[src/rtl/exp_prng_pkg.sv]
// exp_prng_pkg
//   Shared definitions for the exponential-PRNG sample arbiter:
//   - state_e      : arbiter FSM states (warm-up discard / serving requesters)
//   - X_WID_DEF    : default sample width
//   - GRANT_CNT_W  : width of the saturating grant counter
//   - WCNT_W       : width of the warm-up discard counter (covers WARMUP up to 65535)
//   - satInc       : saturating increment used by the grant counter
package exp_prng_pkg;

  typedef enum logic {
    ST_WARMUP = 1'b0,
    ST_SERVE  = 1'b1
  } state_e;

  localparam int X_WID_DEF   = 16;
  localparam int GRANT_CNT_W = 16;
  localparam int WCNT_W      = 16;

  // Counter sticks at all-ones instead of wrapping back to zero.
  function automatic logic [GRANT_CNT_W-1:0] satInc(input logic [GRANT_CNT_W-1:0] v);
    return (&v) ? v : v + GRANT_CNT_W'(1);
  endfunction

endpackage

[src/rtl/rr_arbiter.sv]
// rr_arbiter
//   Purely combinational round-robin selector. The search starts at index
//   ptr_i and walks upward modulo NUM_REQ; the first set request wins.
//   Ports:
//     req_i  in  NUM_REQ  request vector (already qualified by the caller)
//     ptr_i  in  PTR_W    index with highest priority this cycle
//     gnt_o  out NUM_REQ  one-hot grant, all zero when req_i == 0
module rr_arbiter
  import exp_prng_pkg::*;
#(
  parameter int NUM_REQ = 4,
  parameter int PTR_W   = $clog2(NUM_REQ)
) (
  input  logic [NUM_REQ-1:0] req_i,
  input  logic [PTR_W-1:0]   ptr_i,
  output logic [NUM_REQ-1:0] gnt_o
);

  int   idx;
  logic found;

  // Rotating priority search; the found flag freezes the first hit so later
  // iterations cannot add a second grant bit.
  always_comb begin
    gnt_o = '0;
    found = 1'b0;
    idx   = 0;
    for (int i = 0; i < NUM_REQ; i++) begin
      idx = int'(ptr_i) + i;
      if (idx >= NUM_REQ) begin
        idx = idx - NUM_REQ;
      end
      if (!found && req_i[idx]) begin
        gnt_o[idx] = 1'b1;
        found      = 1'b1;
      end
    end
  end

endmodule

[src/rtl/exp_prng_arbiter.sv]
// exp_prng_arbiter
//   Shares one exponential-PRNG sample stream among NUM_REQ requesters.
//   After reset or flush the first WARMUP generator samples are discarded;
//   afterwards each accepted sample is parked in a one-entry buffer and
//   handed, unmodified and in order, to exactly one requester chosen
//   round-robin. A grant and a new sample in the same cycle keep the buffer
//   full, so the stream runs at one grant per cycle.
//   Ports:
//     clk_i        in   1        clock, all state on rising edge
//     rst_i        in   1        asynchronous active-high reset
//     smp_i        in   X_WID    generator sample
//     smp_valid_i  in   1        smp_i valid
//     smp_ready_o  out  1        arbiter accepts smp_i this cycle
//     flush_i      in   1        synchronous restart of warm-up
//     req_i        in   NUM_REQ  level requests, held until granted
//     gnt_o        out  NUM_REQ  one-hot grant (completes the transfer)
//     data_o       out  X_WID    granted sample, 0 when no grant
//     busy_o       out  1        high during warm-up
//     grant_cnt_o  out  16       saturating grant count since reset/flush
module exp_prng_arbiter
  import exp_prng_pkg::*;
#(
  parameter int NUM_REQ = 4,
  parameter int X_WID   = X_WID_DEF,
  parameter int WARMUP  = 64
) (
  input  logic                   clk_i,
  input  logic                   rst_i,
  input  logic [X_WID-1:0]       smp_i,
  input  logic                   smp_valid_i,
  output logic                   smp_ready_o,
  input  logic                   flush_i,
  input  logic [NUM_REQ-1:0]     req_i,
  output logic [NUM_REQ-1:0]     gnt_o,
  output logic [X_WID-1:0]       data_o,
  output logic                   busy_o,
  output logic [GRANT_CNT_W-1:0] grant_cnt_o
);

  localparam int                PTR_W       = $clog2(NUM_REQ);
  localparam logic [WCNT_W-1:0] WARMUP_LAST = WCNT_W'(WARMUP - 1);

  state_e                 state_q, state_d;
  logic [WCNT_W-1:0]      wcnt_q, wcnt_d;
  logic [X_WID-1:0]       buf_q, buf_d;
  logic                   bufVld_q, bufVld_d;
  logic [PTR_W-1:0]       ptr_q, ptr_d;
  logic [GRANT_CNT_W-1:0] gcnt_q, gcnt_d;

  logic [NUM_REQ-1:0]     reqEligible;
  logic                   anyGnt;
  logic                   xfer;
  logic [PTR_W-1:0]       ptrAfterGnt;

  // Requests only count while a sample is actually held in SERVE; flush
  // masks them so the flush cycle never grants.
  assign reqEligible = (state_q == ST_SERVE && bufVld_q && !flush_i) ? req_i : '0;

  rr_arbiter #(
    .NUM_REQ (NUM_REQ),
    .PTR_W   (PTR_W)
  ) u_rr (
    .req_i (reqEligible),
    .ptr_i (ptr_q),
    .gnt_o (gnt_o)
  );

  assign anyGnt      = |gnt_o;
  assign data_o      = anyGnt ? buf_q : '0;
  assign busy_o      = (state_q == ST_WARMUP);
  assign grant_cnt_o = gcnt_q;

  // Ready is held low while reset is asserted and on a flush cycle. In SERVE
  // the buffer can take a sample when empty or when it is emptied by a grant
  // in this same cycle.
  always_comb begin
    smp_ready_o = 1'b0;
    if (!rst_i && !flush_i) begin
      if (state_q == ST_WARMUP) begin
        smp_ready_o = 1'b1;
      end else begin
        smp_ready_o = !bufVld_q || anyGnt;
      end
    end
  end

  assign xfer = smp_valid_i && smp_ready_o;

  // Pointer moves to just past the winner, wrapping to 0 after the top index.
  always_comb begin
    ptrAfterGnt = ptr_q;
    for (int k = 0; k < NUM_REQ; k++) begin
      if (gnt_o[k]) begin
        ptrAfterGnt = (k == NUM_REQ - 1) ? '0 : PTR_W'(k + 1);
      end
    end
  end

  // Next-state logic. Flush overrides everything; otherwise WARMUP counts
  // discarded transfers and SERVE manages the buffer, pointer and counter.
  always_comb begin
    state_d  = state_q;
    wcnt_d   = wcnt_q;
    buf_d    = buf_q;
    bufVld_d = bufVld_q;
    ptr_d    = ptr_q;
    gcnt_d   = gcnt_q;

    if (flush_i) begin
      state_d  = ST_WARMUP;
      wcnt_d   = '0;
      bufVld_d = 1'b0;
      ptr_d    = '0;
      gcnt_d   = '0;
    end else begin
      unique case (state_q)
        ST_WARMUP: begin
          if (xfer) begin
            wcnt_d = wcnt_q + WCNT_W'(1);
            if (wcnt_q == WARMUP_LAST) begin
              state_d = ST_SERVE;
            end
          end
        end
        ST_SERVE: begin
          if (anyGnt) begin
            ptr_d  = ptrAfterGnt;
            gcnt_d = satInc(gcnt_q);
          end
          // A sample arriving with a grant refills the buffer in place.
          if (xfer) begin
            buf_d    = smp_i;
            bufVld_d = 1'b1;
          end else if (anyGnt) begin
            bufVld_d = 1'b0;
          end
        end
        default: begin
          state_d = ST_WARMUP;
        end
      endcase
    end
  end

  // State register with asynchronous reset to an empty, warming-up arbiter.
  always_ff @(posedge clk_i or posedge rst_i) begin
    if (rst_i) begin
      state_q  <= ST_WARMUP;
      wcnt_q   <= '0;
      buf_q    <= '0;
      bufVld_q <= 1'b0;
      ptr_q    <= '0;
      gcnt_q   <= '0;
    end else begin
      state_q  <= state_d;
      wcnt_q   <= wcnt_d;
      buf_q    <= buf_d;
      bufVld_q <= bufVld_d;
      ptr_q    <= ptr_d;
      gcnt_q   <= gcnt_d;
    end
  end

endmodule

[config.mk]
export PLATFORM = asap7
export DESIGN_NAME = exp_prng_arbiter
export DESIGN_NICKNAME = d
export VERILOG_FILES = /design/src/rtl/exp_prng_pkg.sv /design/src/rtl/rr_arbiter.sv /design/src/rtl/exp_prng_arbiter.sv
export SDC_FILE = /design/constraint.sdc
export NUM_CORES = 1
export LEC_CHECK = 0
export ABC_AREA = 0
export BUFFER_PORTS_ARGS = -buffer_cell BUFx3_ASAP7_75t_R
export CAP_MARGIN = 30
export CORE_MARGIN = 3
export CORE_UTILIZATION = 45
export CORNER = WC
export CTS_CLUSTER_SIZE = 40
export DETAILED_ROUTE_END_ITERATION = 16
export PLACE_DENSITY = 0.67
export SETUP_SLACK_MARGIN = 40.0
export SYNTH_ARGS = -nofsm -noshare
export SYNTH_HDL_FRONTEND = slang
export SYNTH_SLANG_ARGS = --single-unit
[constraint.sdc]
# times in ps, capacitances in fF
create_clock -name clk_i -period 980 [get_ports clk_i]
set_clock_uncertainty 20 [all_clocks]
set_input_delay 49 -clock clk_i [delete_from_list [all_inputs] [get_ports clk_i]]
set_output_delay 49 -clock clk_i [all_outputs]
set_load 2 [all_outputs]
==> run_results.csv <==
group,metric,value,unit
clock_network,cts_root_buf,"BUFx2_ASAP7_75t_R",
clock_network,insertion_delay,86,ps
placement,detailedPlace.worstSlack,203.0,ps
power_and_ir_drop,p_seq_share,49.7,%
placement,port-buffer-count,61,
logic_synthesis,synth.cell_area,48.70,µm²
detailed_routing,routed_wirelength,1039,µm
timing,setup_tns,0,ps
clock_network,cts_sinks,52,
logic_synthesis,syn_inst,344,
power_and_ir_drop,p_clk_share,34.4,%
clock_network,post_cts_repair_setup_buffers,0,
clock_network,numCtsBuffers,5,
power_and_ir_drop,combPwrFrac,15.9,%
placement,gpl.final_weighted_congestion,0.5040,
logic_synthesis,synth_sequential_area_ratio,40.48,%
timing,slew_headroom,23.79,%
final_layout,multi_input_area,24.54,µm²
critical_path,timing.critical_path.to_type,"output pin",
die,die-width,16.40,µm
critical_path,worstReg2RegEnd,"grant_cnt_o[14]",
timing,timing_worst_slew_pin_value,243.9,ps
logic_synthesis,yosysUniqueCellTypes,42,
die,initial_utilization,47.02,%
detailed_routing,routed-via-count,3659,
placement,place.detailed.hpwl,779.8,µm
timing,report.final.hold_viol_count,0,
logic_synthesis,fraction_of_registers_with_async_set_or_reset_after_synthesis,100.0,%
logic_synthesis,synth_area_per_cell,0.1416,µm²
final_layout,layout.nets,500,
power_and_ir_drop,cellInternalPower,0.04555,mW
critical_path,cp-endpoint,"data_o[15]",
die,die_height,16.40,µm
clock_network,tritoncts,"built",
die,ioPinCount,62,
timing,min_period,894.2,ps
logic_synthesis,ys_warn_count,1,
logic_synthesis,synthDominantAreaCellType,"DFFASRHQNx1_ASAP7_75t_R",
critical_path,worst-path-max-fanout,26,
global_routing,largest_net_degree_at_the_start_of_global_routing,38,
critical_path,timing.reg2reg.worst_path_depth,9,
critical_path,startpoint_type,"register",
detailed_routing,routed_wire_length_per_instance,1.886,µm
detailed_routing,drt.antenna.violating_nets,0,
timing,final.period_utilization,91.25,%
final_layout,seq_area,19.71,µm²
timing,setup_ws,85.79,ps
clock_network,clockBufferDepth,2,
timing,drv_slew,0,
status,outcome,"complete, no violations",
worst_hold_path,worst_hold_path_class,"primary input to register",
timing,grt_setup_unrepaired,"false",
critical_path,regToRegSetupSlack,188,ps
logic_synthesis,synthFlopType,"DFFASRHQNx1_ASAP7_75t_R",
clock_network,clk_transition_reported_paths,71,ps
logic_synthesis,share_of_yosys_cell_area_claimed_by_the_top_area_cell_type,40.48,%
critical_path,worstSetupPathType,"register to output pin",
die,fp.dieArea,269.0,µm²
power_and_ir_drop,power.ir.vdd_worst,0.4865,mV
logic_synthesis,ys_top_cells_by_area,"DFFASRHQNx1_ASAP7_75t_R 40%, NOR2x1_ASAP7_75t_R 5.9%, OR3x1_ASAP7_75t_R 4.5%, OA21x2_ASAP7_75t_R 4.0%, OAI21x1_ASAP7_75t_R 3.8%",
final_layout,diodes,0,
critical_path,critical_path_arrival,825,ps
timing,max_freq,1118,MHz
flow_run,maxCapViolCount,0,
detailed_routing,detail_route.drc_violations,0,
detailed_routing,drt-initial-drc-count,124,
final_layout,proportion_of_layout_cells_with_a_drive_suffix_above_1,40.88,%
critical_path,regToRegStartpoint,"ptr_q[0]",
clock_network,cts_max_level,2,
power_and_ir_drop,cellPowerDensity,1145,mW/mm²
power_and_ir_drop,switching_part_of_the_total_power,31.74,%
die,core_area,103.6,µm²
final_layout,layout-area-overhead-vs-synth,21.62,%
global_routing,first_global_vias,3283,
critical_path,cp_data_required_time,911,ps
global_routing,global_route_wire_length_before_repair,1643,µm
logic_synthesis,synth-seq-cells,52,
power_and_ir_drop,net-switching-power,0.02153,mW
detailed_routing,drt_pre_antenna_iters,4,
logic_synthesis,synth_top_cells_by_count,"52 x DFFASRHQNx1_ASAP7_75t_R, 33 x NOR2x1_ASAP7_75t_R, 28 x INVx1_ASAP7_75t_R",
global_routing,grt_use_total,4.625,%
critical_path,crit_path_start,"ptr_q[0]",
final_layout,filler_cell_count,567,
detailed_routing,detail_route.vias_per_cell,6.641,
global_routing,grt-ovfl-total,0,
timing,setup_viol,0,
power_and_ir_drop,total_leakage_power,738.3,nW
logic_synthesis,post-synth-top-count-cell,"DFFASRHQNx1_ASAP7_75t_R",
die,fp-row-count,37,
[how the worst min path moves through the flow]
stage,from,to,slack [ps],cells past startpoint
floorplan,smp_i[0],buf_q[0],44,1
global placement,rst_i,bufVld_q,65,2
detailed placement,rst_i,bufVld_q,67,2
CTS,flush_i,grant_cnt_o[9],7,4
global route,flush_i,grant_cnt_o[9],3,4
finish,flush_i,grant_cnt_o[9],9,4
[metal layers]
metal	share of wire, %	global-route usage (%)	wire length (µm)	up-vias
M7	0	0	0	-
M6	0	0	0	0
M5	4.2	1.384	44	0
M4	11	1.978	111	38
M3	49	9.019	505	194
M2	36	10.11	378	2030
M1	-	-	-	1397
[kinds of logic after synthesis]
| family | Yosys count | share of synthesized area (%) |
|---|---|---|
| AOI/OAI and AO/OA | 70 | 17.19 |
| xor gates and xnor gates | 11 | 3.623 |
| buffers and inverters | 60 | 9.042 |
| DFF | 52 | 40.48 |
| other | 1 | 0.08982 |
| and+or+nand+nor | 150 | 29.58 |
[state kept, by name (all words and copies together) (netlist names)]
register,cells
ptr_q,2
wcnt_q,16
state_q,1
buf_q,16
grant_cnt_o,16
bufVld_q,1
[power groups by stage]
stage / registers (mW) / logic [mW] / clock network, mW
global placement: 0.0348 / 0.00876 / 0
finish: 0.0337 / 0.0108 / 0.0234
floorplan: 0.0347 / 0.00621 / 0
CTS: 0.0337 / 0.0107 / 0.0240
detailed placement: 0.0348 / 0.00878 / 0
global route: 0.0338 / 0.0114 / 0.0252
[worst max-delay path, stage by stage (launching register included)]
cell,delay [ps]
DFFASRHQNx1_ASAP7_75t_R,169
INVx3_ASAP7_75t_R,50
OA211x2_ASAP7_75t_R,75
AO21x1_ASAP7_75t_R,67
AO221x1_ASAP7_75t_R,60
AOI21x1_ASAP7_75t_R,49
AND4x1_ASAP7_75t_R,63
BUFx2_ASAP7_75t_R,108
NOR2x1_ASAP7_75t_R,45
BUFx3_ASAP7_75t_R,41
[repair_timing]
item / in CTS / in global routing
endpoints found under the setup margin: 0 / 0
hold buffers: 36 / 0
resized for setup: 0 / 0
endpoints found under the hold margin: 37 / 0
[cell type report]
class	count	share of cell area, %
multi-input cells	231	41.43
well taps	74	3.644
tie cells	52	3.840
clock buffers	7	1.034
flip-flops and latches	52	33.28
repair buffers	103	14.18
inverters	31	2.437
clock inverters	1	0.1477
[stage by stage]
stage          instance area [µm²]  utilization [%]  total power [mW]  std cells  hold slack, ps
4_1_cts                      59.22            57.18           0.06843        551           7.327
3_5_place_dp                 55.90            53.97           0.04356        507           66.68
2_1_floorplan                50.93                -           0.04093        395           43.85
5_1_grt                      59.22            57.18           0.07033        551           2.826
3_3_place_gp                 55.90            53.97           0.04355        507           65.45
6_report                     59.22            57.18           0.06781        551           8.916
[cells in the final DEF (no fill, tap or decap), types with 2 or more instances in the layout]
| cell | Yosys | final |
|---|---|---|
| BUFx3_ASAP7_75t_R | 10 | 61 |
| DFFASRHQNx1_ASAP7_75t_R | 52 | 52 |
| TIEHIx1_ASAP7_75t_R | 1 | 52 |
| BUFx2_ASAP7_75t_R | 12 | 48 |
| NOR2x1_ASAP7_75t_R | 33 | 33 |
| INVx1_ASAP7_75t_R | 28 | 27 |
| OR3x1_ASAP7_75t_R | 25 | 25 |
| NAND2x1_ASAP7_75t_R | 20 | 20 |
| OA21x2_ASAP7_75t_R | 19 | 19 |
| OAI21x1_ASAP7_75t_R | 16 | 16 |
| OR4x1_ASAP7_75t_R | 14 | 14 |
| AND2x2_ASAP7_75t_R | 14 | 14 |
| OA211x2_ASAP7_75t_R | 14 | 14 |
| AND3x1_ASAP7_75t_R | 12 | 12 |
| XOR2x2_ASAP7_75t_R | 7 | 7 |
| AO21x1_ASAP7_75t_R | 7 | 7 |
| OR4x2_ASAP7_75t_R | 7 | 7 |
| AND4x1_ASAP7_75t_R | 6 | 6 |
| OR2x2_ASAP7_75t_R | 4 | 4 |
| XNOR2x2_ASAP7_75t_R | 4 | 4 |
| OR5x1_ASAP7_75t_R | 3 | 3 |
| AND5x1_ASAP7_75t_R | 3 | 3 |
| AO32x1_ASAP7_75t_R | 3 | 3 |
| OR2x4_ASAP7_75t_R | 3 | 3 |
| INVx3_ASAP7_75t_R | 2 | 2 |
| AOI21x1_ASAP7_75t_R | 2 | 2 |
| NOR3x1_ASAP7_75t_R | 2 | 2 |
| AO221x1_ASAP7_75t_R | 2 | 2 |
| AO211x2_ASAP7_75t_R | 2 | 2 |
| INVx2_ASAP7_75t_R | 1 | 2 |
Note: power is estimated with default switching activity, not from simulation.
